Note: the PDK is modified. The flow below ran on ASAP7 with modified .lib files, in which the cells' delays, pin capacitances and power were randomly rescaled. The results are therefore not those of the original ASAP7. The other PDK files (.lef, .gds, wire RC) are unchanged.

File: src/rtl/mux4_rr_arbiter_pkg.sv
// Shared constants, FSM state type and one-hot helper for the 4-way round-robin arbiter.
package mux4_rr_arbiter_pkg;

    localparam int N_REQ   = 4;
    localparam int SEL_W   = 2;
    localparam int BURST_W = 8;

    typedef enum logic {
        ST_IDLE,
        ST_GRANT
    } arb_state_t;

    function automatic logic [N_REQ-1:0] onehot(input logic [SEL_W-1:0] idx);
        logic [N_REQ-1:0] v;
        v      = '0;
        v[idx] = 1'b1;
        return v;
    endfunction

endpackage

File: src/rtl/mux4_rr_arbiter_if.sv
// Request/grant/data bundle between four serial sources and the arbiter.
interface mux4_rr_arbiter_if;
    import mux4_rr_arbiter_pkg::*;

    logic [N_REQ-1:0] req_i;
    logic [N_REQ-1:0] data_i;
    logic [N_REQ-1:0] gnt_o;
    logic [SEL_W-1:0] sel_o;
    logic             dout_o;
    logic             valid_o;
    logic             busy_o;

    modport master (
        output req_i, data_i,
        input  gnt_o, sel_o, dout_o, valid_o, busy_o
    );

    modport slave (
        input  req_i, data_i,
        output gnt_o, sel_o, dout_o, valid_o, busy_o
    );

endinterface

File: src/rtl/mux2_cell.sv
// Basic 2:1 mux cell: y = s ? b : a.
module mux2_cell (
    input  logic a,
    input  logic b,
    input  logic s,
    output logic y
);
    assign y = s ? b : a;
endmodule

File: src/rtl/mux4_rr_arbiter_rr_pick4.sv
// Combinational round-robin picker: first asserted request at or after start, with wrap,
// optionally skipping one index.
module rr_pick4
    import mux4_rr_arbiter_pkg::*;
(
    input  logic [N_REQ-1:0] req,
    input  logic [SEL_W-1:0] start,
    input  logic             exclude_en,
    input  logic [SEL_W-1:0] exclude_idx,
    output logic             found,
    output logic [SEL_W-1:0] idx
);
    logic [N_REQ-1:0] masked;
    logic [SEL_W-1:0] cand [N_REQ];

    genvar gi;
    generate
        for (gi = 0; gi < N_REQ; gi++) begin : g_cand
            assign cand[gi] = start + SEL_W'(gi);
        end
    endgenerate

    assign masked = req & ~(exclude_en ? onehot(exclude_idx) : '0);

    // Scan from the farthest candidate back so the nearest one to start wins.
    always_comb begin
        found = 1'b0;
        idx   = start;
        for (int k = N_REQ - 1; k >= 0; k--) begin
            if (masked[cand[k]]) begin
                found = 1'b1;
                idx   = cand[k];
            end
        end
    end
endmodule

File: src/rtl/mux4_rr_arbiter.sv
// Four-way round-robin arbiter muxing one serial data bit from the granted source.
// Define ARB_BURST_LIMIT_EN to cap an owner at MAX_BURST granted cycles while others wait.
module mux4_rr_arbiter
    import mux4_rr_arbiter_pkg::*;
#(
    parameter int MAX_BURST = 8
) (
    input  logic              clk,
    input  logic              rst,
    mux4_rr_arbiter_if.slave  bus
);
    arb_state_t       state_reg;
    logic [SEL_W-1:0] last_owner_reg;
    logic [N_REQ-1:0] gnt_reg;
    logic [SEL_W-1:0] sel_reg;
    logic             dout_reg;
    logic             valid_reg;

    logic             owner_req;
    logic             burst_hit;
    logic             pick_found;
    logic [SEL_W-1:0] pick_idx;
    logic             qual;
    logic [1:0]       mux_l1;
    logic             mux_bit;

    assign owner_req = bus.req_i[last_owner_reg];

`ifdef ARB_BURST_LIMIT_EN
    localparam logic [BURST_W-1:0] BURST_LAST = BURST_W'(MAX_BURST - 1);
    logic [BURST_W-1:0] burst_cnt_reg;
    logic               others_req;

    assign others_req = |(bus.req_i & ~onehot(last_owner_reg));
    assign burst_hit  = (state_reg == ST_GRANT) && owner_req && others_req
                        && (burst_cnt_reg >= BURST_LAST);
`else
    logic unused_cfg;
    assign unused_cfg = ^BURST_W'(MAX_BURST);
    assign burst_hit  = 1'b0;
`endif

    rr_pick4 u_pick (
        .req         (bus.req_i),
        .start       (last_owner_reg + SEL_W'(1)),
        .exclude_en  (burst_hit),
        .exclude_idx (last_owner_reg),
        .found       (pick_found),
        .idx         (pick_idx)
    );

    genvar gi;
    generate
        for (gi = 0; gi < 2; gi++) begin : g_mux_l1
            mux2_cell u_mux (
                .a (bus.data_i[2*gi]),
                .b (bus.data_i[2*gi+1]),
                .s (sel_reg[0]),
                .y (mux_l1[gi])
            );
        end
    endgenerate

    mux2_cell u_mux_l2 (
        .a (mux_l1[0]),
        .b (mux_l1[1]),
        .s (sel_reg[1]),
        .y (mux_bit)
    );

    // A bit is only forwarded while the current owner still asserts its request.
    assign qual = (|gnt_reg) && bus.req_i[sel_reg];

    always_ff @(posedge clk) begin
        if (rst) begin
            state_reg      <= ST_IDLE;
            last_owner_reg <= SEL_W'(N_REQ - 1);
            gnt_reg        <= '0;
            sel_reg        <= '0;
            dout_reg       <= 1'b0;
            valid_reg      <= 1'b0;
`ifdef ARB_BURST_LIMIT_EN
            burst_cnt_reg  <= '0;
`endif
        end else begin
            valid_reg <= qual;
            dout_reg  <= qual & mux_bit;
            if ((state_reg == ST_GRANT) && owner_req && !burst_hit) begin
`ifdef ARB_BURST_LIMIT_EN
                if (burst_cnt_reg < BURST_LAST) begin
                    burst_cnt_reg <= burst_cnt_reg + BURST_W'(1);
                end
`endif
            end else if (pick_found) begin
                state_reg      <= ST_GRANT;
                gnt_reg        <= onehot(pick_idx);
                sel_reg        <= pick_idx;
                last_owner_reg <= pick_idx;
`ifdef ARB_BURST_LIMIT_EN
                burst_cnt_reg  <= '0;
`endif
            end else begin
                state_reg <= ST_IDLE;
                gnt_reg   <= '0;
            end
        end
    end

    assign bus.gnt_o   = gnt_reg;
    assign bus.sel_o   = sel_reg;
    assign bus.dout_o  = dout_reg;
    assign bus.valid_o = valid_reg;
    assign bus.busy_o  = |gnt_reg;

endmodule
File: src/flat_wrapper.sv
// flat-port wrapper written by rule: the top's interface ports become plain ports
module mux4_rr_arbiter_flat import mux4_rr_arbiter_pkg::*;
#(
    parameter int MAX_BURST = 8
)
  (clk, rst, bus_req_i, bus_data_i, bus_gnt_o, bus_sel_o, bus_dout_o, bus_valid_o, bus_busy_o);
  mux4_rr_arbiter_if bus_i ();
  input  logic clk;
  input  logic rst;
  input wire logic [$bits(bus_i.req_i)-1:0] bus_req_i;
  input wire logic [$bits(bus_i.data_i)-1:0] bus_data_i;
  output wire logic [$bits(bus_i.gnt_o)-1:0] bus_gnt_o;
  output wire logic [$bits(bus_i.sel_o)-1:0] bus_sel_o;
  output wire logic [$bits(bus_i.dout_o)-1:0] bus_dout_o;
  output wire logic [$bits(bus_i.valid_o)-1:0] bus_valid_o;
  output wire logic [$bits(bus_i.busy_o)-1:0] bus_busy_o;
  assign bus_i.req_i = bus_req_i;
  assign bus_i.data_i = bus_data_i;
  assign bus_gnt_o = bus_i.gnt_o;
  assign bus_sel_o = bus_i.sel_o;
  assign bus_dout_o = bus_i.dout_o;
  assign bus_valid_o = bus_i.valid_o;
  assign bus_busy_o = bus_i.busy_o;
  mux4_rr_arbiter #(.MAX_BURST(MAX_BURST)) u_core (.clk(clk), .rst(rst), .bus(bus_i));
endmodule
File: config.mk
export PLATFORM = asap7
export DESIGN_NAME = mux4_rr_arbiter_flat
export DESIGN_NICKNAME = d
export VERILOG_FILES = /design/src/rtl/mux4_rr_arbiter_pkg.sv /design/src/rtl/mux4_rr_arbiter_if.sv /design/src/rtl/mux2_cell.sv /design/src/rtl/mux4_rr_arbiter_rr_pick4.sv /design/src/rtl/mux4_rr_arbiter.sv /design/src/flat_wrapper.sv
export SDC_FILE = /design/constraint.sdc
export NUM_CORES = 1
export LEC_CHECK = 0
export BUFFER_PORTS_ARGS = -buffer_cell BUFx4_ASAP7_75t_R
export CORE_MARGIN = 3
export CORE_UTILIZATION = 50
export CORNER = TC
export DETAILED_ROUTE_END_ITERATION = 7
export GPL_TIMING_DRIVEN = 0
export PLACE_DENSITY = 0.85
export SETUP_SLACK_MARGIN = 15.0
export SLEW_MARGIN = 20
export SYNTH_ARGS = -nofsm -noshare
export SYNTH_HDL_FRONTEND = slang
export SYNTH_SLANG_ARGS = --single-unit
export TC_NLDM_LIB_FILES = /design/modified/asap7sc7p5t_AO_RVT_TT_nldm_211120.lib /design/modified/asap7sc7p5t_INVBUF_RVT_TT_nldm_220122.lib /design/modified/asap7sc7p5t_OA_RVT_TT_nldm_211120.lib /design/modified/asap7sc7p5t_SIMPLE_RVT_TT_nldm_211120.lib /design/modified/asap7sc7p5t_SEQ_RVT_TT_nldm_220123.lib
File: constraint.sdc
# times in ps, capacitances in fF
create_clock -name clk -period 440 [get_ports clk]
set_clock_uncertainty 15 [all_clocks]
set_input_delay 88 -clock clk [delete_from_list [all_inputs] [get_ports clk]]
set_output_delay 88 -clock clk [all_outputs]
set_load 0.5 [all_outputs]
File: asap7_excerpts/config.mk
# Excerpt of asap7/config.mk
# The design's config.mk overrides what is set with ?=.
export DONT_USE_CELLS          = *x1p*_ASAP7* *xp*_ASAP7*
export DONT_USE_CELLS          += SDF* ICG*
export IO_PLACER_H             ?= M4
export IO_PLACER_V             ?= M5
export PLACE_DENSITY ?= 0.60
export MIN_ROUTING_LAYER       ?= M2
export MIN_CLK_ROUTING_LAYER   ?= M4
export MAX_ROUTING_LAYER       ?= M7
File: asap7_excerpts/tech.lef
# Excerpt of asap7/lef/asap7_tech_1x_201209.lef
LAYER M2
  TYPE ROUTING ;
  DIRECTION HORIZONTAL ;
  WIDTH 0.018 ;
  PITCH 0.045 0.036 ;
END M2
LAYER M3
  TYPE ROUTING ;
  DIRECTION VERTICAL ;
  PITCH 0.036 ;
  WIDTH 0.018 ;
END M3
LAYER M4
  TYPE ROUTING ;
  DIRECTION HORIZONTAL ;
  PITCH 0.048 ;
  WIDTH 0.024 ;
END M4
LAYER M5
  TYPE ROUTING ;
  DIRECTION VERTICAL ;
  PITCH 0.048 ;
  WIDTH 0.024 ;
END M5
LAYER M6
  TYPE ROUTING ;
  DIRECTION HORIZONTAL ;
  PITCH 0.064 ;
  WIDTH 0.032 ;
END M6
LAYER M7
  TYPE ROUTING ;
  DIRECTION VERTICAL ;
  PITCH 0.064 ;
  WIDTH 0.032 ;
  TYPE ROUTING ;
  DIRECTION VERTICAL ;
END M7
# Excerpt of asap7/lef/asap7sc7p5t_28_R_1x_220121a.lef
SITE asap7sc7p5t
  CLASS CORE ;
  SIZE 0.054 BY 0.270 ;
END asap7sc7p5t
File: asap7_excerpts/setRC.tcl
# Excerpt of asap7/setRC.tcl
# Resistance in kohm and capacitance in fF, per um of wire. Final timing uses extracted values instead.
set_layer_rc -layer M2 -resistance 4.62311E-02 -capacitance 1.84542E-01
set_layer_rc -layer M3 -resistance 3.63251E-02 -capacitance 1.53955E-01
set_layer_rc -layer M4 -resistance 2.03083E-02 -capacitance 1.89434E-01
set_layer_rc -layer M5 -resistance 1.93005E-02 -capacitance 1.71593E-01
set_layer_rc -layer M6 -resistance 1.18619E-02 -capacitance 1.76146E-01
set_layer_rc -layer M7 -resistance 1.25311E-02 -capacitance 1.47030E-01
set_wire_rc -signal -resistance 3.23151E-02 -capacitance 1.73323E-01
set_wire_rc -clock -resistance 5.13971E-02 -capacitance 1.44549E-01
File: asap7_excerpts/modified/cells.lib
/* modified .lib (not the original values) */
/* An excerpt, not the whole library; the values are the modified ones that the flow read. It holds,
   for a selection of cell families, the type with the most total area after synthesis (run 1). It
   also covers part of the worst setup path after synthesis (run 1). Some of that path's arcs have
   their delay table, with only the index points near the path's slews and loads. Where several
   tables fit an arc's edges, the slowest sets its delay; tables that set no delay on this path are
   left out. The other tables are samples, cut to their first index points. Units and nominal
   conditions, the same in each file, are given once. Everything else is left out. */
/* /design/modified/asap7sc7p5t_AO_RVT_TT_nldm_211120.lib (modified) */
library (asap7sc7p5t_AO_RVT_TT_nldm_211120) {
  delay_model : table_lookup;
  capacitive_load_unit (1,ff);
  leakage_power_unit : "1pW";
  time_unit : "1ps";
  voltage_unit : "1V";
  nom_voltage : 0.7;
  lu_table_template (delay_template_7x7_x1) {
    variable_1 : input_net_transition;
    variable_2 : total_output_net_capacitance;
  }
  cell (AO21x2_ASAP7_75t_R) {
    area : 0.10206;
    pin (Y) {
      direction : output;
      function : "(A1 * A2) + (B)";
      timing () {
        related_pin : "B";
        timing_sense : positive_unate;
        timing_type : combinational;
        when : "(!A1 * A2)";
        cell_rise (delay_template_7x7_x1) {
          index_1 ("5, 10");
          index_2 ("1.44, 2.88, 5.76");
          values ( \
            "20.3226, 24.5848, 32.3578", \
            "22.6816, 26.9643, 34.712" \
          );
        }
      }
    }
    pin (A1) {
      direction : input;
      capacitance : 0.556339;
    }
    pin (A2) {
      direction : input;
      capacitance : 0.5718;
    }
    pin (B) {
      direction : input;
      capacitance : 0.572446;
    }
  }
  cell (AO22x1_ASAP7_75t_R) {
    area : 0.13122;
    leakage_power () {
      value : 48.257;
    }
    pin (Y) {
      direction : output;
      function : "(A1 * A2) + (B1 * B2)";
    }
    pin (A1) {
      direction : input;
      capacitance : 0.373286;
    }
    pin (A2) {
      direction : input;
      capacitance : 0.408576;
    }
    pin (B1) {
      direction : input;
      capacitance : 0.396932;
    }
    pin (B2) {
      direction : input;
      capacitance : 0.423442;
    }
  }
}
/* /design/modified/asap7sc7p5t_INVBUF_RVT_TT_nldm_220122.lib (modified) */
library (asap7sc7p5t_INVBUF_RVT_TT_nldm_211120) {
  lu_table_template (delay_template_7x7_x1) {
    variable_1 : input_net_transition;
    variable_2 : total_output_net_capacitance;
  }
  cell (BUFx2_ASAP7_75t_R) {
    area : 0.0729;
    leakage_power () {
      value : 76.3986;
    }
    pin (Y) {
      direction : output;
      function : "A";
    }
    pin (A) {
      direction : input;
      capacitance : 0.603735;
    }
  }
  cell (BUFx6f_ASAP7_75t_R) {
    area : 0.1458;
    pin (Y) {
      direction : output;
      function : "A";
      timing () {
        related_pin : "A";
        timing_sense : positive_unate;
        timing_type : combinational;
        cell_rise (delay_template_7x7_x1) {
          index_1 ("20, 40, 80");
          index_2 ("5.76, 11.52");
          values ( \
            "28.7719, 34.285", \
            "35.3479, 40.9217", \
            "44.3353, 50.0061" \
          );
        }
      }
    }
    pin (A) {
      direction : input;
      capacitance : 1.35924;
    }
  }
  cell (INVx1_ASAP7_75t_R) {
    area : 0.04374;
    leakage_power () {
      value : 25.0678;
    }
    pin (Y) {
      direction : output;
      function : "!A";
      timing () {
        related_pin : "A";
        timing_sense : negative_unate;
        timing_type : combinational;
        cell_rise (delay_template_7x7_x1) {
          index_1 ("5, 10, 20");
          index_2 ("0.72, 1.44");
          values ( \
            "10.2226, 14.5651", \
            "12.8751, 17.1915", \
            "17.1579, 22.5975" \
          );
        }
      }
    }
    pin (A) {
      direction : input;
      capacitance : 0.533138;
    }
  }
}
/* /design/modified/asap7sc7p5t_OA_RVT_TT_nldm_211120.lib (modified) */
library (asap7sc7p5t_OA_RVT_TT_nldm_211120) {
  lu_table_template (delay_template_7x7_x1) {
    variable_1 : input_net_transition;
    variable_2 : total_output_net_capacitance;
  }
  power_lut_template (power_template_7x7_x1) {
    variable_1 : input_transition_time;
    variable_2 : total_output_net_capacitance;
  }
  cell (OA211x2_ASAP7_75t_R) {
    area : 0.11664;
    leakage_power () {
      value : 125.172;
    }
    pin (Y) {
      direction : output;
      function : "(A1 * B * C) + (A2 * B * C)";
      timing () {
        related_pin : "B";
        timing_sense : positive_unate;
        timing_type : combinational;
        when : "(A1 * !A2 * C)";
        cell_rise (delay_template_7x7_x1) {
          index_1 ("40, 80");
          index_2 ("1.44, 2.88");
          values ( \
            "41.6247, 46.4199", \
            "49.4732, 54.5114" \
          );
        }
      }
      internal_power () {
        related_pin : "C";
        when : "(!A1 * A2 * B)";
        rise_power (power_template_7x7_x1) {
          index_1 ("5, 10, 20");
          index_2 ("1.44, 2.88");
          values ( \
            "0.248133, 0.256284", \
            "0.245534, 0.253868", \
            "0.243683, 0.251378" \
          );
        }
      }
    }
    pin (A1) {
      direction : input;
      capacitance : 0.541782;
    }
    pin (A2) {
      direction : input;
      capacitance : 0.573768;
    }
    pin (B) {
      direction : input;
      capacitance : 0.437131;
    }
    pin (C) {
      direction : input;
      capacitance : 0.448944;
    }
  }
}
/* /design/modified/asap7sc7p5t_SIMPLE_RVT_TT_nldm_211120.lib (modified) */
library (asap7sc7p5t_SIMPLE_RVT_TT_nldm_211120) {
  lu_table_template (delay_template_7x7_x1) {
    variable_1 : input_net_transition;
    variable_2 : total_output_net_capacitance;
  }
  power_lut_template (power_template_7x7_x1) {
    variable_1 : input_transition_time;
    variable_2 : total_output_net_capacitance;
  }
  cell (AND2x4_ASAP7_75t_R) {
    area : 0.1458;
    leakage_power () {
      value : 203.71;
    }
    pin (Y) {
      direction : output;
      function : "(A * B)";
      timing () {
        related_pin : "A";
        timing_sense : positive_unate;
        timing_type : combinational;
        cell_rise (delay_template_7x7_x1) {
          index_1 ("5, 10, 20");
          index_2 ("2.88, 5.76, 11.52");
          values ( \
            "24.9702, 29.677, 37.8988", \
            "26.5568, 31.2731, 39.4948", \
            "29.5269, 34.2245, 42.4567" \
          );
        }
      }
    }
    pin (A) {
      direction : input;
      capacitance : 0.920538;
    }
    pin (B) {
      direction : input;
      capacitance : 0.887775;
    }
  }
  cell (NAND2x1_ASAP7_75t_R) {
    area : 0.08748;
    leakage_power () {
      value : 33.7571;
    }
    pin (Y) {
      direction : output;
      function : "(!A) + (!B)";
      timing () {
        related_pin : "A";
        timing_sense : negative_unate;
        timing_type : combinational;
        cell_rise (delay_template_7x7_x1) {
          index_1 ("40, 80");
          index_2 ("1.44, 2.88, 5.76");
          values ( \
            "32.41, 41.1459, 55.9636", \
            "44.6048, 56.2587, 74.684" \
          );
        }
      }
      internal_power () {
        related_pin : "B";
        rise_power (power_template_7x7_x1) {
          index_1 ("5, 10");
          index_2 ("0.72, 1.44");
          values ( \
            "0.265636, 0.276203", \
            "0.255186, 0.263465" \
          );
        }
      }
    }
    pin (A) {
      direction : input;
      capacitance : 1.20802;
    }
    pin (B) {
      direction : input;
      capacitance : 1.2082;
    }
  }
  cell (NOR2x1_ASAP7_75t_R) {
    area : 0.08748;
    leakage_power () {
      value : 42.6727;
    }
    pin (Y) {
      direction : output;
      function : "(!A * !B)";
      timing () {
        related_pin : "A";
        timing_sense : negative_unate;
        timing_type : combinational;
        cell_rise (delay_template_7x7_x1) {
          index_1 ("5, 10, 20");
          index_2 ("0.72, 1.44, 2.88");
          values ( \
            "9.11622, 11.872, 17.301", \
            "10.5931, 13.3707, 18.8279", \
            "12.938, 16.0287, 21.5152" \
          );
        }
      }
    }
    pin (A) {
      direction : input;
      capacitance : 0.89121;
    }
    pin (B) {
      direction : input;
      capacitance : 0.90529;
    }
  }
  cell (OR2x2_ASAP7_75t_R) {
    area : 0.08748;
    leakage_power () {
      value : 78.0967;
    }
    pin (Y) {
      direction : output;
      function : "(A) + (B)";
      timing () {
        related_pin : "A";
        timing_sense : positive_unate;
        timing_type : combinational;
        cell_rise (delay_template_7x7_x1) {
          index_1 ("5, 10");
          index_2 ("1.44, 2.88");
          values ( \
            "19.8115, 23.424", \
            "21.7005, 25.3301" \
          );
        }
      }
    }
    pin (A) {
      direction : input;
      capacitance : 0.435777;
    }
    pin (B) {
      direction : input;
      capacitance : 0.447857;
    }
  }
  cell (XOR2x2_ASAP7_75t_R) {
    area : 0.16038;
    leakage_power () {
      value : 98.1109;
    }
    pin (Y) {
      direction : output;
      function : "(A * !B) + (!A * B)";
      timing () {
        related_pin : "A";
        timing_sense : positive_unate;
        timing_type : combinational;
        when : "!B";
        cell_rise (delay_template_7x7_x1) {
          index_1 ("5, 10, 20");
          index_2 ("1.44, 2.88, 5.76");
          values ( \
            "21.5015, 25.1481, 31.3977", \
            "22.6275, 26.2716, 32.5211", \
            "24.7153, 28.3424, 34.5701" \
          );
        }
      }
    }
    pin (A) {
      direction : input;
      capacitance : 1.14184;
    }
    pin (B) {
      direction : input;
      capacitance : 1.20532;
    }
  }
}
/* /design/modified/asap7sc7p5t_SEQ_RVT_TT_nldm_220123.lib (modified) */
library (asap7sc7p5t_SEQ_RVT_TT_nldm_220123) {
  lu_table_template (delay_template_7x7) {
    variable_1 : input_net_transition;
    variable_2 : total_output_net_capacitance;
  }
  power_lut_template (passive_power_template_7x1) {
    variable_1 : input_transition_time;
  }
  cell (DFFHQNx1_ASAP7_75t_R) {
    area : 0.2916;
    leakage_power () {
      value : 172.303;
    }
    pin (QN) {
      direction : output;
      function : "IQN";
      timing () {
        related_pin : "CLK";
        timing_sense : non_unate;
        timing_type : rising_edge;
        cell_rise (delay_template_7x7) {
          index_1 ("5, 10");
          index_2 ("0.72, 1.44");
          values ( \
            "67.9841, 75.0498", \
            "70.4864, 77.5601" \
          );
        }
      }
    }
    pin (CLK) {
      direction : input;
      capacitance : 0.555441;
      internal_power () {
        when : "(!D * !QN)";
        fall_power (passive_power_template_7x1) {
          index_1 ("5, 10, 20");
          values ( \
            "0.969785, 0.963984, 0.954015" \
          );
        }
      }
    }
    pin (D) {
      direction : input;
      capacitance : 0.653822;
    }
    ff (IQN,IQNN) {
      clocked_on : "CLK";
      next_state : "!D";
    }
  }
}
(results with the modified .lib)
The excerpt's cells in the synthesized netlist (run 1)
{ "synth_cells_by_type": {"columns": ["cell_type", "n", "area_um2"], "rows": [
  ["DFFHQNx1", 11, 3.208],
  ["NAND2x1", 9, 0.787],
  ["OA211x2", 6, 0.700],
  ["INVx1", 15, 0.656],
  ["AO22x1", 3, 0.394],
  ["OR2x2", 4, 0.350],
  ["AND2x4", 2, 0.292],
  ["NOR2x1", 3, 0.262],
  ["AO21x2", 2, 0.204],
  ["XOR2x2", 1, 0.160],
  ["BUFx2", 2, 0.146],
  ["BUFx6f", 1, 0.146],
  ["types not in the excerpt (14)", 24, 2.741],
  ["total", 83, 10.046]
]} }

Cell delays on the worst setup path before layout (run 1)
OpenSTA, ideal clock, no wires.
{ "synth_path_start": {"kind": "reg2reg", "launch_clock_arrival_ps": 0.0} }
{ "synth_path_arcs": {"columns": ["cell_type", "pins", "edge_in_out", "input_slew_ps", "fanout", "output_load_fF", "cell_delay_ps"], "rows": [
  ["DFFHQNx1", "CLK -> QN", "rise -> rise", 0.0, 1, 1.36, 71.7],
  ["BUFx6f", "A -> Y", "rise -> rise", 34.8, 8, 6.94, 34.8],
  ["AND2x4", "A -> Y", "rise -> rise", 19.7, 1, 0.57, 25.7],
  ["AO21x2", "B -> Y", "rise -> rise", 9.0, 3, 1.67, 22.9],
  ["AOI221x1", "A2 -> Y", "rise -> fall", 16.9, 4, 2.96, 41.1],
  ["NAND2x1", "A -> Y", "fall -> rise", 65.1, 3, 2.85, 50.4],
  ["OA211x2", "B -> Y", "rise -> rise", 56.3, 1, 0.65, 42.2]
]} }
{ "synth_capture": {"t_arrival_ps": 288.7, "required_ps": 395.0, "setup_slack_ps": 106.2} }

(results with the modified .lib)
==> impl_metrics.env, run 1 <==
export IMPL_clk_pin_slew_ps=32
export IMPL_period_needed_ps=403.8
export IMPL_initial_core_util_pct=56.02
export IMPL_hold_viol_final=0
export IMPL_synthArstFlopShare_pct=0
export IMPL_die_area_sq_um=109.9
export IMPL_p_leak_nw=6.790
export IMPL_worstPathArrival_ps=301
export IMPL_final_net_count=116
export IMPL_synth_compound_gate_area_share_pct=32.51
export IMPL_synth_distinct_cells=26
export IMPL_crit_required_ps=337
export IMPL_cts_resized=0
export IMPL_largest_reg_flops=4
export IMPL_yosys_warnings=1
export IMPL_insertion_delay_ps=56
export IMPL_hp_class="in -> reg"
export IMPL_place_congestion=0.4880
export IMPL_die_h_um=10.48
export IMPL_grt_pass1_wl_um=332
export IMPL_dr_wl_m4_um=23
export IMPL_ctsHoldBuffers=0
export IMPL_power_w=0.0001507
export IMPL_synth_ff_latch_count=11
export IMPL_grt_use_total_pct=2.412
export IMPL_start_kind="register"
export IMPL_grt_start_max_net_pins=9
export IMPL_first_pass_iters=2
export IMPL_worstSetupPathType="reg -> out"
export IMPL_rows=15
export IMPL_tightest_slew_ps=89.45
export IMPL_antenna_cells=0
export IMPL_fin_setup_tns_ps=0
export IMPL_period_share_pct=91.77
export IMPL_synth_simple_area_share_pct=22.50
export IMPL_synthAdderAreaFrac_pct=0
export IMPL_synthTopCellsByCount="15 x INVx1, 11 x DFFHQNx1, 9 x NAND2x1, 6 x OA211x2"
export IMPL_yosys_area_top_type="DFFHQNx1"
export IMPL_netlist_area_sq_um=10.05
export IMPL_p_per_area_nw_per_um2=11550
export IMPL_max_stage_delay_ps=117
export IMPL_yosysSeqAreaShare_pct=31.93
export IMPL_postCtsSetupRepairBufs=0
export IMPL_core_area_sq_um=17.93
export IMPL_cpLargestDelayFamily="buffers and inverters"
export IMPL_drv_cap=0
export IMPL_vdd_ir_drop_max_mv=3.581
export IMPL_synth_comb_area_leader="compound AO/OA/AOI/OAI gates"
export IMPL_routed_wl_um=209
export IMPL_drt_m2_wl_um=66
export IMPL_synthTopCellsByArea="DFFHQNx1 32%, NAND2x1 7.8%, OA211x2 7.0%"
export IMPL_m3_length_um=99
export IMPL_rsz0062_at_grt="false"
export IMPL_yosysMostFrequentCell="INVx1"
export IMPL_syn_num_nets=93
export IMPL_cts_root_buf="BUFx2"
export IMPL_fill_cells=101
export IMPL_grt_pass1_vias=766
export IMPL_port_buffers=18
export IMPL_crit_buf_inv=3
export IMPL_clock_sinks=11
export IMPL_vias=740
export IMPL_ant_nets=0
export IMPL_dr_first_iter_drc_count=33
export IMPL_globalRouteOverflowTotal=0
export IMPL_slew_headroom_pct=72.05
export IMPL_cts_tree="built"
export IMPL_via_per_inst=5.481
export IMPL_area_growth_pct=29.89
export IMPL_slew_violations=0
export IMPL_synthXorXnorAreaFrac_pct=1.597
export IMPL_highest_layer="M5"
export IMPL_syn_instance_count=83
export IMPL_end_kind="primary output"
export IMPL_yosys_most_used_dff="DFFHQNx1"
export IMPL_cts_htree_levels=1
export IMPL_drive_above_1_share_pct=48.57
export IMPL_dp_hpwl_um=186
export IMPL_routedWlPerCell_um=1.548
export IMPL_avgSynthCellArea_sq_um=0.1210
export IMPL_setup_viol=0
export IMPL_die_x_um=10.48
export IMPL_outcome="completed"
export IMPL_crit_chain="INVx1 -> BUFx2 -> BUFx4"
export IMPL_clk_path_buf_depth=2
export IMPL_critPathMaxFanout=7
export IMPL_max_freq_ghz=2.477
export IMPL_drc_errors=0
export IMPL_io_pins=19
export IMPL_cts_buffers=3
export IMPL_cp_slowest_cell="DFFHQNx1"
export IMPL_synth_top_cell_area_share_pct=31.93
==> final timing paths <==
kind | depth (start not counted) | end | startpoint | slack, ps
min reg2reg | 1 | u_core.bus.gnt_o[3] | u_core.bus.gnt_o[3] | 64
min | 2 | u_core.state_reg | rst | 32
max | 3 | bus_sel_o[0] | u_core.bus.sel_o[0] | 36
max reg2reg | 6 | u_core.bus.sel_o[1] | u_core.last_owner_reg[1] | 92
==> layout by cell type (no fill, tap or decap), types with 2 or more instances in the layout <==
| cell type | n |
|---|---|
| BUFx4 | 18 |
| INVx1 | 15 |
| DFFHQNx1 | 11 |
| NAND2x1 | 9 |
| OA211x2 | 6 |
| BUFx2 | 5 |
| OR2x2 | 4 |
| AO21x1 | 4 |
| OAI22x1 | 4 |
| AND2x2 | 3 |
| NOR2x1 | 3 |
| AO22x1 | 3 |
| INVx2 | 2 |
| AND2x4 | 2 |
| AO21x2 | 2 |
| OA21x2 | 2 |
==> metrics by stage <==
step	instance area (sq um)	hold WS (ps)	instances	setup WS [ps]	utilization (%)
5_1_grt	13.05	29.02	135	23.54	72.76
2_1_floorplan	10.05	62.82	83	106.2	-
3_3_place_gp	12.76	65.49	131	54.24	71.14
4_1_cts	13.05	31.99	135	34.49	72.76
3_5_place_dp	12.76	65.74	131	50.42	71.14
6_report	13.05	31.68	135	36.21	72.76
==> kinds of logic (layout without fill, tap and decap cells) <==
| group | after synthesis | count (layout) |
|---|---|---|
| simple gates | 24 | 24 |
| xor+xnor | 1 | 1 |
| flops | 11 | 11 |
| buf+inv | 21 | 43 |
| compound gates | 26 | 26 |
==> routing by layer <==
layer	track usage [%]	vias up
M7	0	-
M1	-	323
M3	4.638	37
M6	0	0
M2	3.744	367
M5	2.268	0
M4	1.306	13
==> cell type report <==
class / instances / area, sq um / share of cell area, %
flip-flops and latches: 11 / 3.208 / 24.58
inverters: 17 / 0.7727 / 5.922
multi-input cells: 51 / 5.686 / 43.58
plain buffers: 4 / 0.3791 / 2.905
clock inverters: 1 / 0.07290 / 0.5587
well taps: 30 / 0.8748 / 6.704
repair buffers: 18 / 1.837 / 14.08
clock buffers: 3 / 0.2187 / 1.676
==> report_power, final <==
group          switching [W]  total (W)  internal, W
logic              0.0000226  0.0000614    0.0000388
registers         0.00000402  0.0000671    0.0000631
clock network      0.0000117  0.0000222    0.0000105
(Power assumes the default switching activity.)
==> inputs of run 2 (changes only) <==
--- a/config.mk
+++ b/config.mk
@@ -6,12 +6,14 @@
 export NUM_CORES = 1
 export LEC_CHECK = 0
 export BUFFER_PORTS_ARGS = -buffer_cell BUFx4_ASAP7_75t_R
+export CELL_PAD_IN_SITES_DETAIL_PLACEMENT = 0
+export CELL_PAD_IN_SITES_GLOBAL_PLACEMENT = 1
 export CORE_MARGIN = 3
-export CORE_UTILIZATION = 50
+export CORE_UTILIZATION = 40
 export CORNER = TC
 export DETAILED_ROUTE_END_ITERATION = 7
 export GPL_TIMING_DRIVEN = 0
-export PLACE_DENSITY = 0.85
+export PLACE_DENSITY = 0.88
 export SETUP_SLACK_MARGIN = 15.0
 export SLEW_MARGIN = 20
 export SYNTH_ARGS = -nofsm -noshare
(results with the modified .lib)
==> run 2 against run 1 <==
Against the previous run: power shrank 1.6%; sequential share of layout area shrank 0.16 points; die area grew 10%; clock-buffer cell count is the same; critical endpoint unchanged.
==> impl_metrics.env, run 2 (synthesis results as in run 1) <==
export IMPL_core_area_sq_um=22.80
export IMPL_clock_sinks=11
export IMPL_rsz0062_at_grt="false"
export IMPL_place_ws_ps=50.76
export IMPL_drive_above_1_share_pct=47.62
export IMPL_antenna_cells=0
export IMPL_final_net_count=116
export IMPL_postCtsSetupRepairBufs=0
export IMPL_drv_cap=0
export IMPL_critPathMaxFanout=7
export IMPL_area_growth_pct=30.76
export IMPL_period_share_pct=89.95
export IMPL_setup_viol=0
export IMPL_drt_m2_wl_um=72
export IMPL_hold_viol_final=0
export IMPL_critPathLaunch="u_core.bus.sel_o[0]"
export IMPL_die_x_um=11.01
export IMPL_placed_area_sq_um=12.87
export IMPL_layout_common_cells="18 x BUFx4, 16 x INVx1, 11 x DFFHQNx1, 9 x NAND2x1, 6 x OA211x2"
export IMPL_cts_resized=0
export IMPL_outcome="completed"
export IMPL_grt_pass1_wl_um=320
export IMPL_timing_rr_start="u_core.last_owner_reg[1]"
export IMPL_m3_length_um=95
export IMPL_start_kind="register"
export IMPL_ant_nets=0
export IMPL_cts_root_buf="BUFx2"
export IMPL_die_h_um=11.01
export IMPL_crit_required_ps=337
export IMPL_worst_hold_slack_ps=34.95
export IMPL_fin_setup_tns_ps=0
export IMPL_final_common_cell="BUFx4"
export IMPL_fill_cells=135
export IMPL_clk_pin_slew_ps=28
export IMPL_cts_buffers=3
export IMPL_rows=17
export IMPL_tightest_slew_ps=89.67
export IMPL_end_kind="primary output"
export IMPL_routedWlPerCell_um=1.475
export IMPL_slew_violations=0
export IMPL_via_per_inst=5.295
export IMPL_first_pass_iters=2
export IMPL_worstPathArrival_ps=293
export IMPL_port_buffers=18
export IMPL_largest_reg_flops=4
export IMPL_die_area_sq_um=121.2
export IMPL_grt_start_max_net_pins=9
export IMPL_p_per_area_nw_per_um2=11290
export IMPL_worstSetupPathType="reg -> out"
export IMPL_globalRouteOverflowTotal=0
export IMPL_busiest_layer="M3"
export IMPL_stdcell_area_sq_um=13.14
export IMPL_p_leak_nw=6.765
export IMPL_m3_usage_pct=3.898
export IMPL_max_freq_ghz=2.527
export IMPL_ctsHoldBuffers=0
export IMPL_vias=736
export IMPL_routed_wl_um=205
export IMPL_grt_pass1_vias=697
export IMPL_place_congestion=0.4922
export IMPL_io_pins=19
export IMPL_slew_headroom_pct=71.98
export IMPL_dr_wl_m4_um=20
export IMPL_grt_use_m2_pct=3.568
export IMPL_initial_core_util_pct=44.06
export IMPL_clk_path_buf_depth=2
export IMPL_min_from="rst"
export IMPL_power_w=0.0001483
export IMPL_dr_first_iter_drc_count=10
export IMPL_drc_errors=0
export IMPL_fin_ws_ps=44.20
export IMPL_period_needed_ps=395.8
export IMPL_vdd_ir_drop_max_mv=4.116
export IMPL_m4_usage_pct=1.045
export IMPL_hp_class="in -> reg"
export IMPL_dp_hpwl_um=183
export IMPL_cts_htree_levels=1
export IMPL_cts_tree="built"
export IMPL_grt_use_total_pct=2.078
export IMPL_insertion_delay_ps=55
## run 2: through the flow
step                      cells  util, %
final                       139    57.61
after floorplan              83        -
after global placement      135    56.46
after global routing        139    57.61
after CTS                   139    57.61
after detailed placement    135    56.46
## run 2: path summary, 6_finish.rpt
kind | endpoint | slack, ps | depth (start not counted)
setup / recovery | bus_sel_o[0] | 44 | 3
hold reg to reg | u_core.bus.gnt_o[2] | 65 | 1
setup reg to reg | u_core.bus.sel_o[1] | 92 | 6
hold / removal | u_core.state_reg | 35 | 2
## run 2: per-layer routing
layer	share of wire, %	vias up
M1	-	323
M2	35	374
M3	46	27
M4	9.8	12
M5	7.8	0
M6	0	0
M7	0	-
## run 2: power breakdown
part | switching, W | internal (W) | total [W]
sequential | 0.00000397 | 0.0000632 | 0.0000671
clock | 0.0000105 | 0.00000958 | 0.0000201
combinational | 0.0000223 | 0.0000388 | 0.0000611
total | 0.0000368 | 0.000112 | 0.000148
## run 2: layout make-up
cell class                 instances  area [sq um]  share of cell area, %
timing repair buffer              18         1.837                  13.98
tap                               34        0.9914                  7.547
clock buffer                       3        0.2187                  1.665
multi-input combinational         51         5.686                  43.29
buffer                             4        0.3791                  2.886
inverter                          17        0.7727                  5.882
sequential                        11         3.208                  24.42
clock inverter                     1       0.04374                 0.3330
## run 2: worst max-delay path: stages (launching register included)
cell	delay [ps]
DFFHQNx1	116
INVx1	47
BUFx2	41
BUFx4	34
==> inputs of run 3 (changes only) <==
--- a/config.mk
+++ b/config.mk
@@ -13,7 +13,7 @@
 export CORNER = TC
 export DETAILED_ROUTE_END_ITERATION = 7
 export GPL_TIMING_DRIVEN = 0
-export PLACE_DENSITY = 0.88
+export PLACE_DENSITY_LB_ADDON = 0.1
 export SETUP_SLACK_MARGIN = 15.0
 export SLEW_MARGIN = 20
 export SYNTH_ARGS = -nofsm -noshare
(results with the modified .lib)
==> run 3 against run 2 <==
Against the previous run: first-iteration DRC count fell by 70%; die area did not move; cell count unchanged; setup slack lost 2.8 ps; cell area rose by 0.22%; combinational power about the same; via count up 3.3%; sequential power about the same; routed wire length grew 5.4%; power is 1.7% higher; clock power rose by 12%; core utilization increased by 0.13 points; critical path type unchanged; largest cell class unchanged; largest power group unchanged.
==> impl_metrics.env, run 3 (synthesis results as in run 1) <==
export IMPL_cts_tree="built"
export IMPL_period_needed_ps=398.6
export IMPL_core_area_sq_um=22.80
export IMPL_dp_hpwl_um=190.4
export IMPL_worstSetupPathType="reg -> out"
export IMPL_start_kind="register"
export IMPL_worst_hold_slack_ps=30.91
export IMPL_initial_core_util_pct=44.06
export IMPL_critPathMaxFanout=7
export IMPL_routed_wl_um=216
export IMPL_setup_viol=0
export IMPL_clk_path_buf_depth=2
export IMPL_grt_use_total_pct=2.202
export IMPL_hold_viol_final=0
export IMPL_vdd_ir_drop_max_mv=4.236
export IMPL_p_per_area_nw_per_um2=11460
export IMPL_tightest_slew_ps=86.41
export IMPL_worstPathArrival_ps=296
export IMPL_rsz0062_at_grt="false"
export IMPL_clk_pin_slew_ps=34
export IMPL_drc_errors=0
export IMPL_timing_rr_start="u_core.last_owner_reg[1]"
export IMPL_cts_root_buf="BUFx2"
export IMPL_slew_headroom_pct=73.00
export IMPL_io_pins=19
export IMPL_rows=17
export IMPL_first_pass_iters=2
export IMPL_max_freq_ghz=2.509
export IMPL_clock_sinks=11
export IMPL_area_growth_pct=31.05
export IMPL_hp_class="in -> reg"
export IMPL_final_common_cell="BUFx4"
export IMPL_multi_input_area_sq_um=5.686
export IMPL_drive_above_1_share_pct=48.57
export IMPL_port_buffers=18
export IMPL_via_per_inst=5.468
export IMPL_cts_htree_levels=1
export IMPL_globalRouteOverflowTotal=0
export IMPL_ant_nets=0
export IMPL_dr_first_iter_drc_count=3
export IMPL_grt_start_max_net_pins=9
export IMPL_grt_pass1_wl_um=343
export IMPL_critPathLaunch="u_core.bus.sel_o[0]"
export IMPL_drt_m2_wl_um=79
export IMPL_cts_resized=0
export IMPL_largest_reg_flops=4
export IMPL_antenna_cells=0
export IMPL_fill_cells=151
export IMPL_seqCellArea_sq_um=3.208
export IMPL_dr_wl_m4_um=24
export IMPL_min_from="rst"
export IMPL_routedWlPerCell_um=1.554
export IMPL_drv_cap=0
export IMPL_die_area_sq_um=121.2
export IMPL_insertion_delay_ps=57
export IMPL_slew_violations=0
export IMPL_ctsHoldBuffers=0
export IMPL_p_leak_nw=6.790
export IMPL_die_x_um=11.01
export IMPL_end_kind="primary output"
export IMPL_fin_setup_tns_ps=0
export IMPL_postCtsSetupRepairBufs=0
export IMPL_cts_buffers=3
export IMPL_die_h_um=11.01
export IMPL_m3_length_um=100
export IMPL_place_congestion=0.4634
export IMPL_final_net_count=116
export IMPL_layout_common_cells="18 x BUFx4, 15 x INVx1, 11 x DFFHQNx1, 9 x NAND2x1, 6 x OA211x2"
export IMPL_grt_pass1_vias=718
export IMPL_crit_required_ps=337
export IMPL_vias=760
export IMPL_outcome="completed"
export IMPL_period_share_pct=90.59
## run 3: cell type report
| class | count | share of cell area (%) |
|---|---|---|
| well taps | 34 | 7.530 |
| flip-flops and latches | 11 | 24.36 |
| inverters | 17 | 5.869 |
| plain buffers | 4 | 2.879 |
| clock inverters | 1 | 0.5537 |
| multi-input cells | 51 | 43.19 |
| repair buffers | 18 | 13.95 |
| clock buffers | 3 | 1.661 |
## run 3: path summary, 6_finish.rpt
check             slack (ps)  cells past startpoint             endpoint
hold / removal            31                      2     u_core.state_reg
setup reg to reg          85                      6  u_core.bus.sel_o[1]
setup / recovery          41                      3         bus_sel_o[0]
hold reg to reg           65                      1  u_core.bus.gnt_o[2]
## run 3: worst max-delay path, cell delays in order (launching register included)
cell	delay, ps
DFFHQNx1	115
INVx1	49
BUFx2	42
BUFx4	34
## run 3: metrics by stage
stage                     utilization, %  instances  setup WS [ps]  area [sq um]  power [W]
after floorplan                        -         83          106.2         10.05  0.0001140
final                              57.74        139          41.41         13.17  0.0001509
after global placement             56.46        135          51.04         12.87  0.0001311
after CTS                          57.74        139          37.53         13.17  0.0001522
after detailed placement           56.46        135          51.11         12.87  0.0001315
after global routing               57.74        139          26.54         13.17  0.0001556
## run 3: layer usage
| metal | vias up | track usage, % | share of wire (%) |
|---|---|---|---|
| M4 | 13 | 1.764 | 11 |
| M6 | 0 | 0 | 0 |
| M3 | 32 | 3.972 | 46 |
| M7 | - | 0 | 0 |
| M2 | 392 | 4.155 | 37 |
| M5 | 0 | 0.9552 | 5.6 |
| M1 | 323 | - | - |
## run 3: power breakdown
group | internal, W | leakage [nW] | total, W | switching, W
Clock | 0.0000105 | 0.152 | 0.0000225 | 0.0000121
Sequential | 0.0000631 | 1.85 | 0.0000670 | 0.00000392
Combinational | 0.0000388 | 4.79 | 0.0000613 | 0.0000225
